[src/rtl/stream_fifo_if.sv]
// Handshake bundle for stream_fifo: a write side (in_*) and a read side (out_*).
// The FIFO connects through the slave modport and the surrounding logic through master.
interface stream_fifo_if #(
    parameter int DATA_WIDTH = 8
);
    logic [DATA_WIDTH-1:0] in_data;
    logic                  in_valid;
    logic                  in_ready;
    logic [DATA_WIDTH-1:0] out_data;
    logic                  out_valid;
    logic                  out_ready;

    modport master (
        output in_data,
        output in_valid,
        output out_ready,
        input  in_ready,
        input  out_data,
        input  out_valid
    );

    modport slave (
        input  in_data,
        input  in_valid,
        input  out_ready,
        output in_ready,
        output out_data,
        output out_valid
    );
endinterface

[src/rtl/stream_fifo.sv]
// First-word-fall-through synchronous FIFO with valid/ready handshakes on both
// sides and occupancy status. Pointers carry one extra wrap bit so full and
// empty can be told apart without a separate counter register.
module stream_fifo #(
    parameter int DATA_WIDTH = 8,
    parameter int DEPTH      = 8,
    parameter int AF_LEVEL   = DEPTH - 2
) (
    input  logic                     clk,
    input  logic                     rst_n,
    stream_fifo_if.slave             bus,
    output logic [$clog2(DEPTH):0]   count,
    output logic                     full,
    output logic                     empty,
    output logic                     almost_full
);
    localparam int AW = $clog2(DEPTH);
    localparam logic [AW:0] PTR_ONE = (AW + 1)'(1);
    localparam logic [AW:0] AF_THR  = (AW + 1)'(AF_LEVEL);

    logic [AW:0]           wp_q;
    logic [AW:0]           wp_d;
    logic [AW:0]           rp_q;
    logic [AW:0]           rp_d;
    logic [DATA_WIDTH-1:0] mem_q [DEPTH];
    logic                  push;
    logic                  pop;

    // Status is decoded purely from the registered pointers, so ready/valid
    // never depend combinationally on the partner's handshake inputs.
    assign count       = wp_q - rp_q;
    assign empty       = (wp_q == rp_q);
    assign full        = (wp_q[AW-1:0] == rp_q[AW-1:0]) && (wp_q[AW] != rp_q[AW]);
    assign almost_full = (count >= AF_THR);

    assign bus.in_ready  = ~full;
    assign bus.out_valid = ~empty;
    assign bus.out_data  = mem_q[rp_q[AW-1:0]];

    assign push = bus.in_valid  & ~full;
    assign pop  = bus.out_ready & ~empty;

    // Pointer next-state: each side advances by one on its own handshake.
    always_comb begin
        wp_d = wp_q;
        rp_d = rp_q;
        if (push) begin
            wp_d = wp_q + PTR_ONE;
        end
        if (pop) begin
            rp_d = rp_q + PTR_ONE;
        end
    end

    // Pointer registers; reset empties the queue immediately.
    always_ff @(posedge clk or negedge rst_n) begin
        if (!rst_n) begin
            wp_q <= '0;
            rp_q <= '0;
        end else begin
            wp_q <= wp_d;
            rp_q <= rp_d;
        end
    end

    // Storage array; cleared on reset so out_data reads 0 while empty after reset.
    always_ff @(posedge clk or negedge rst_n) begin
        if (!rst_n) begin
            for (int i = 0; i < DEPTH; i++) begin
                mem_q[i] <= '0;
            end
        end else if (push) begin
            mem_q[wp_q[AW-1:0]] <= bus.in_data;
        end
    end
endmodule
[src/flat_wrapper.sv]
// flat-port wrapper written by rule: the top's interface ports become plain ports
module stream_fifo_flat 
#(
    parameter int DATA_WIDTH = 8,
    parameter int DEPTH      = 8,
    parameter int AF_LEVEL   = DEPTH - 2
)
  (clk, rst_n, count, full, empty, almost_full, bus_in_data, bus_in_valid, bus_out_ready, bus_in_ready, bus_out_data, bus_out_valid);
  stream_fifo_if #(.DATA_WIDTH(DATA_WIDTH)) bus_i ();
  input  logic clk;
  input  logic rst_n;
  output logic [$clog2(DEPTH):0] count;
  output logic full;
  output logic empty;
  output logic almost_full;
  input wire logic [$bits(bus_i.in_data)-1:0] bus_in_data;
  input wire logic [$bits(bus_i.in_valid)-1:0] bus_in_valid;
  input wire logic [$bits(bus_i.out_ready)-1:0] bus_out_ready;
  output wire logic [$bits(bus_i.in_ready)-1:0] bus_in_ready;
  output wire logic [$bits(bus_i.out_data)-1:0] bus_out_data;
  output wire logic [$bits(bus_i.out_valid)-1:0] bus_out_valid;
  assign bus_i.in_data = bus_in_data;
  assign bus_i.in_valid = bus_in_valid;
  assign bus_i.out_ready = bus_out_ready;
  assign bus_in_ready = bus_i.in_ready;
  assign bus_out_data = bus_i.out_data;
  assign bus_out_valid = bus_i.out_valid;
  stream_fifo #(.DATA_WIDTH(DATA_WIDTH), .DEPTH(DEPTH), .AF_LEVEL(AF_LEVEL)) u_core (.clk(clk), .rst_n(rst_n), .bus(bus_i), .count(count), .full(full), .empty(empty), .almost_full(almost_full));
endmodule
[config.mk]
export PLATFORM = ihp-sg13g2
export DESIGN_NAME = stream_fifo_flat
export DESIGN_NICKNAME = d
export VERILOG_FILES = /design/src/rtl/stream_fifo_if.sv /design/src/rtl/stream_fifo.sv /design/src/flat_wrapper.sv
export SDC_FILE = /design/constraint.sdc
export NUM_CORES = 1
export LEC_CHECK = 0
export BUFFER_PORTS_ARGS = -buffer_cell sg13g2_buf_2
export CORE_ASPECT_RATIO = 0.6
export CORE_MARGIN = 22
export CORE_UTILIZATION = 35
export CTS_CLUSTER_SIZE = 7
export DETAILED_ROUTE_END_ITERATION = 10
export GPL_ROUTABILITY_DRIVEN = 0
export MAX_ROUTING_LAYER = Metal4
export PLACE_DENSITY_LB_ADDON = 0.2
export SLEW_MARGIN = 20
export SYNTH_ARGS = -nofsm -noshare
export SYNTH_HDL_FRONTEND = slang
export SYNTH_SLANG_ARGS = --single-unit
[constraint.sdc]
create_clock -name clk -period 2.9 [get_ports clk]
set_input_delay 0 -clock clk [delete_from_list [all_inputs] [get_ports clk]]
set_output_delay 0 -clock clk [all_outputs]
set_load 0.005 [all_outputs]
==> results of run 1 <==
[cell families (layout without fill, tap and decap cells)]
kind of cell,count (synthesis),after routing,synth area share (%)
mux,89,89,30.0
flops,72,72,54.7
simple gates,41,41,6.55
buf+inv,21,93,3.88
compound gates,13,13,2.02
xor+xnor,13,13,2.92
[worst reg2reg max path, delay by kind of cell, from the launching register on]
family        cells  stage delay, ps
simple gates      2             960
flops             1             270
mux               1             240
xor+xnor          1             180
[registers in the layout, summed over array words and instances (netlist names)]
signal and count:
u_core.mem_q 64, u_core.rp_q 4, u_core.wp_q 4
[path summary, 6_finish.rpt]
path,to,cells after the start,from,slack (ps)
worst max-delay path,u_core.mem_q[21],4,u_core.rp_q[1],1130
worst min-delay path,u_core.mem_q[57],2,rst_n,310
worst max register to register,u_core.mem_q[21],4,u_core.rp_q[1],1130
worst min register to register,u_core.mem_q[55],1,u_core.mem_q[55],320
max in group asynchronous,u_core.rp_q[1],5,rst_n,1850
min in group clk,u_core.rp_q[0],4,bus_out_ready,310
[layout make-up]
type | count | area (sq um)
fillers | 1015 | 10200
flip-flops and latches | 72 | 3530
multi-input cells | 156 | 2680
clock buffers | 17 | 749
repair buffers | 62 | 601
clock inverters | 8 | 43.5
inverters | 6 | 38.1
[metal layers]
| metal | vias up | track usage, % | wire length [microns] | part of all wire [%] |
|---|---|---|---|---|
| Metal5 | - | - | 0 | 0 |
| Metal4 | 0 | 0.209 | 164 | 1.4 |
| Metal3 | 31 | 9.77 | 6080 | 53 |
| Metal2 | 1060 | 10.2 | 5210 | 45 |
| Metal1 | 1129 | - | - | - |
[timing repair]
| item | in CTS | in global routing |
|---|---|---|
| hold endpoints to repair | 74 | 0 |
| resized for setup | 0 | 0 |
| hold buffers | 11 | 0 |
[synth_stat cells (all sizes together), types with 2 or more instances]
master   n
a21oi    5
a22oi    2
and2     2
buf     15
o21ai    4
nor2     5
mux4    16
xnor2    9
nand4    4
xor2     4
nand2    7
nor4     4
nand3    4
nand2b   7
dfrbpq  72
nor3     4
inv      6
mux2    73
[stage by stage]
stage	hold WS (ps)	instance area, sq um	setup slack, ps	utilization, %
2_1_floorplan	97.0	6450	1550	-
3_3_place_gp	226	6660	1110	37.3
3_5_place_dp	229	6660	1130	37.3
4_1_cts	291	7640	1130	42.7
5_1_grt	308	7640	980	42.7
6_report	310	7640	1130	42.7
[power breakdown]
part	internal, W	total (W)	switching (W)
Sequential	0.00203	0.00224	0.000208
Combinational	0.000924	0.00152	0.000597
Clock	0.000832	0.00118	0.000348
==> metrics.md, run 1 <==
| Metric | Value |
|---|---|
| Worst VDD drop | 9.15 mV |
| Cts bufs inserted | 17 |
| WL final | 11,500 microns |
| Top cell family by delay on the critical path | simple AND/OR/NAND/NOR gates |
| Port bufs | 28 |
| Die Ht | 149 microns |
| Min-Delay Path Class | input pin to async pin |
| GRT Total Usage | 7.02% |
| Routed wire per std cell | 35.7 microns |
| Highest clock rate | 566 MHz |
| Top-Level Pins | 29 |
| Final Non-Filler Cells | 321 |
| Final critical-path required period | 1770 ps |
| Core ar. | 0.0179 sq mm |
| RSZ-0062 raised after global routing | no |
| Antenna-violating nets left | 0 |
| Final Setup Violations | 0 |
| Seq/Total Area, Yosys | 54.7% |
| Synthesized net count | 261 |
| Setup crit end kind | register |
| Final Hold Viols | 0 |
| Initial DRC count | 92 |
| Share of cells above drive strength 1 | 16.2% |
| Rel. slew slack | 71.8% |
| HPWL after DPL | 8050 microns |
| Site row count | 27 |
| Via Count | 2,220 |
| Max-fanout violation count | 1 |
| Yosys reg bits | 72 |
| NumNets Final | 327 |
| Area Overhead vs Synth | 18.3% |
| Lkg Pwr | 704 nW |
| Most frequent cells in the layout | 73 x mux2_1, 72 x dfrbpq_1, 28 x buf_2, 23 x buf_1 |
| Synth cell types | 31 |
| Post-route setup TNS | 0 ps |
| Vias in the first global route | 2,556 |
| Arr. time, crit path | 1940 ps |
| Max Slew Vio Count | 0 |
| Initial core utilization | 36.1% |
| Reg clk slew, reported paths | 30 ps |
| Kind of critical path | register to register |
| Slew @ Worst Pin | 708 ps |
| Area leader, netlist | dfrbpq_1 |
| Failing checks | max-fanout violations |
| Final Skew | 5.07 ps |
| Dominant cells by area after synthesis | dfrbpq_1 55%, mux2_1 21%, mux4_1 9.4%, xnor2_1 2.0%, buf_8 1.8% |
| First-pass GRT wire length | 17,900 microns |
| Overall power | 0.00494 W |
| Grt ovf | 0 |
| Final Cycle Share | 60.9% |
| Worst setup SP type | register |
| Prevailing post-synth register cell | dfrbpq_1 |
| Post-CTS setup buffer count | 0 |
| Area of the mapped netlist | 0.00645 sq mm |
| Max incr delay on CP | 490 ps |
| Clock sink count | 72 |
| N_taps | 0 |
| Crit-path cells | xor2_1, nor4_2, or4_1, mux2_1 |
| Crit Path Max Fanout | 8 |
| Die footprint | 0.0327 sq mm |
| H-tree levels | 4 |
| Diode count | 0 |
| Avg Cell Area, Syn | 25.9 sq um |
| Clock tree root buffer cell | buf_8 |
| Status | finished with violations |
| Via-per-instance ratio | 6.92 |
| Worst path slowest cell | nor4_2 |
| CTS Buffer Depth | 2 |
| Worst Path Buf+Inv | 0 |
| Syn Inst Count | 249 |
| Max Cap Viol | 0 |
| DP Cell Count | 285 |
| Worst-skew pair later-pin latency | 290 ps |
| Power Density | 647 mW/mm^2 |
| Antenna violations before repair | 0 |
| Top-area cell type share of the netlist area | 54.7% |
| CTS tree | built |
| Worst EP required | 3070 ps |
| Largest net degree at the start of global routing | 17 |
| Die width | 219 microns |
| DRC | 0 |
| Commonest non-fill, non-tap cell in the layout | mux2_1 |
| DRT Pass-1 Iters | 4 |
| Synth warn | 1 |
Note: power is estimated with default switching activity, not from simulation.
==> run 2, diff against run 1 <==
==> constraint.sdc (replaced) <==
create_clock -name clk -period 1.85 [get_ports clk]
set_input_delay 0 -clock clk [delete_from_list [all_inputs] [get_ports clk]]
set_output_delay 0 -clock clk [all_outputs]
set_load 0.005 [all_outputs]
==> run 2 against run 1 <==
The flow still finishes with violations (max-fanout violations). Die area is the same. Critical path depth is 1 higher. Via count fell by 3.5%. Final cell count grew 3.1%. First-iteration DRC count down 28%. Register-to-register slack got worse by 940 ps. Combinational power rose by 62%. Routed wire length up 1.4%. Utilization rose by 0.46 points. Total power up 57%. Sequential power rose by 55%. Critical path type is now register to output port. Largest cell class unchanged.
==> metrics.md, run 2 (synthesis results as in run 1) <==
| Metric | Value |
|---|---|
| Status | finished with violations (unchanged) |
| Failing checks | max-fanout violations (unchanged) |
| DRT Pass-1 Iters | 4 (unchanged) |
| Antenna violations before repair | 0 (unchanged) |
| N_taps | 0 (unchanged) |
| Top-Level Pins | 29 (unchanged) |
| Most frequent cells in the layout | 73 x mux2_1, 72 x dfrbpq_1, 33 x buf_2, 28 x buf_1 (was 73 x mux2_1, 72 x dfrbpq_1, 28 x buf_2, 23 x buf_1) |
| Max-fanout violation count | 1 (unchanged) |
| Share of cells above drive strength 1 | 17.2% (was 16.2%) |
| Largest net degree at the start of global routing | 17 (unchanged) |
| Die Ht | 149 microns (unchanged) |
| Switching pwr | 0.00181 W (was 0.00115 W) |
| HPWL after DPL | 8420 microns (was 8050 microns) |
| Die width | 219 microns (unchanged) |
| Antenna-violating nets left | 0 (unchanged) |
| Clock power share | 23.7% (was 23.9%) |
| RSZ-0062 raised after global routing | no (unchanged) |
| Vias in the first global route | 2,511 (was 2,556) |
| # resized after CTS | 0 (unchanged) |
| Routed wire per std cell | 35.1 microns (was 35.7 microns) |
| DRC | 0 (unchanged) |
| Multi-input gate area | 0.00268 sq mm (unchanged) |
| Rel. slew slack | 68.2% (was 71.8%) |
| Place WS | 145 ps (was 1130 ps) |
| Metal2 WL | 5480 microns (was 5210 microns) |
| Final Skew | 6.26 ps (was 5.07 ps) |
| Post-CTS setup buffer count | 0 (unchanged) |
| Clock tree root buffer cell | buf_8 (unchanged) |
| Initial DRC count | 66 (was 92) |
| Max FFs per register | 64 (unchanged) |
| Post-route setup TNS | 0 ps (unchanged) |
| Kind of critical path | register to output port (was register to register) |
| Seq. cell area | 0.00353 sq mm (unchanged) |
| Largest reg by FF count | u_core.mem_q (unchanged) |
| Final Setup Violations | 0 (unchanged) |
| Worst setup SP type | register (unchanged) |
| First-pass GRT wire length | 17,900 microns (about the same) |
| R2r setup slk | 190 ps (was 1130 ps) |
| Grt ovf | 0 (unchanged) |
| Port bufs | 28 (unchanged) |
| Worst-skew pair later-pin latency | 290 ps (about the same) |
| Area Overhead vs Synth | 19.6% (was 18.3%) |
| Final Util | 43.2% (was 42.7%) |
| Hold Buf Count CTS | 11 (unchanged) |
| Metal3 wire len | 6090 microns (was 6080 microns) |
| Arr. time, crit path | 1680 ps (was 1940 ps) |
| Worst VDD drop | 8.54 mV (was 9.15 mV) |
| Core ar. | 0.0179 sq mm (unchanged) |
| Reg clk slew, reported paths | 30 ps (about the same) |
| Slew @ Worst Pin | 797 ps (was 708 ps) |
| Worst EP required | 1850 ps (was 3070 ps) |
| Final Hold Viols | 0 (unchanged) |
| GRT Total Usage | 7.02% (about the same) |
| CTS tree | built (unchanged) |
| Lkg Pwr | 696 nW (was 704 nW) |
| Setup ws final | 171 ps (was 1130 ps) |
| Die footprint | 0.0327 sq mm (unchanged) |
| Final critical-path required period | 1680 ps |
| WL final | 11,600 microns (was 11,500 microns) |
| Min-Delay Path Class | input pin to async pin (unchanged) |
| Commonest non-fill, non-tap cell in the layout | mux2_1 (unchanged) |
| Highest clock rate | 596 MHz |
| Via Count | 2,142 (was 2,220) |
| Combinational Power Share | 31.6% (was 30.8%) |
| Via-per-instance ratio | 6.47 (was 6.92) |
| H-tree levels | 4 (unchanged) |
| Cts bufs inserted | 17 (unchanged) |
| Initial core utilization | 36.1% (unchanged) |
| CTS Buffer Depth | 2 (unchanged) |
| Reg2reg end | u_core.mem_q[41] (was u_core.mem_q[21]) |
| Reg power frac | 44.7% (was 45.3%) |
| Cell internal pwr | 0.00596 W (was 0.00379 W) |
| NumNets Final | 337 (was 327) |
| RR Startpoint | u_core.rp_q[0] (was u_core.rp_q[1]) |
| Diode count | 0 (unchanged) |
| Largest registers | u_core.mem_q (64), u_core.rp_q (4), u_core.wp_q (4) (unchanged) |
| Sw frac | 23.3% (about the same) |
| Site row count | 27 (unchanged) |
| Setup crit end kind | output port (was register) |
| FF-to-FF path depth | 5 (was 4) |
| Crit path launch | u_core.rp_q[0] (was u_core.rp_q[1]) |
| Clock sink count | 72 (unchanged) |
| # fillers | 1,016 (was 1,015) |
| Crit Path Max Fanout | 8 (unchanged) |
| Power Density | 1010 mW/mm^2 (was 647 mW/mm^2) |
| Final Cycle Share | 90.8% |
| Metal4 wire len | 43 microns (was 164 microns) |
| Max Cap Viol | 0 (unchanged) |
| Max Slew Vio Count | 0 (unchanged) |
==> run 2: layout make-up <==
| cell class | count | share of cell area, % |
|---|---|---|
| clock buffers | 17 | 9.71 |
| clock inverters | 8 | 0.564 |
| repair buffers | 72 | 8.84 |
| multi-input cells | 156 | 34.7 |
| inverters | 6 | 0.494 |
| flip-flops and latches | 72 | 45.7 |
==> run 2: worst max-delay path, cell delays in order, from the launching register on <==
cell      delay (ps)
dfrbpq_1         270
buf_1            250
buf_1            340
mux4_1           310
mux2_1           130
buf_2             80
==> run 2: power groups by stage <==
stage	Clock (W)	Combinational (W)	Sequential, W
CTS	0.00186	0.00253	0.00349
global route	0.00193	0.00271	0.00354
floorplan	0	0.00188	0.00337
global placement	0	0.00249	0.00350
finish	0.00184	0.00246	0.00348
detailed placement	0	0.00251	0.00350
==> run 2: worst max path at each step <==
stage | to | slack [ps] | depth (start not counted)
final | bus_out_data[6] | 170 | 5
after global routing | bus_out_data[6] | 20 | 5
after global placement | u_core.mem_q[41] | 200 | 5
after floorplan | u_core.mem_q[16] | 500 | 6
after detailed placement | u_core.mem_q[41] | 140 | 5
after CTS | bus_out_data[6] | 90 | 5
==> run 2: metrics by stage <==
| stage | power [W] | area [sq um] | hold WS [ps] | instances |
|---|---|---|---|---|
| 4_1_cts | 0.00788 | 7720 | 277 | 331 |
| 3_5_place_dp | 0.00601 | 6740 | 218 | 295 |
| 3_3_place_gp | 0.00598 | 6740 | 220 | 295 |
| 5_1_grt | 0.00817 | 7720 | 281 | 331 |
| 2_1_floorplan | 0.00525 | 6450 | 97.0 | 249 |
| 6_report | 0.00778 | 7720 | 289 | 331 |
==> run 2: per-layer routing <==
metal	GRT usage, %	share of wire [%]
Metal5	-	0
Metal4	0.0278	0.37
Metal3	9.71	52
Metal2	10.4	47
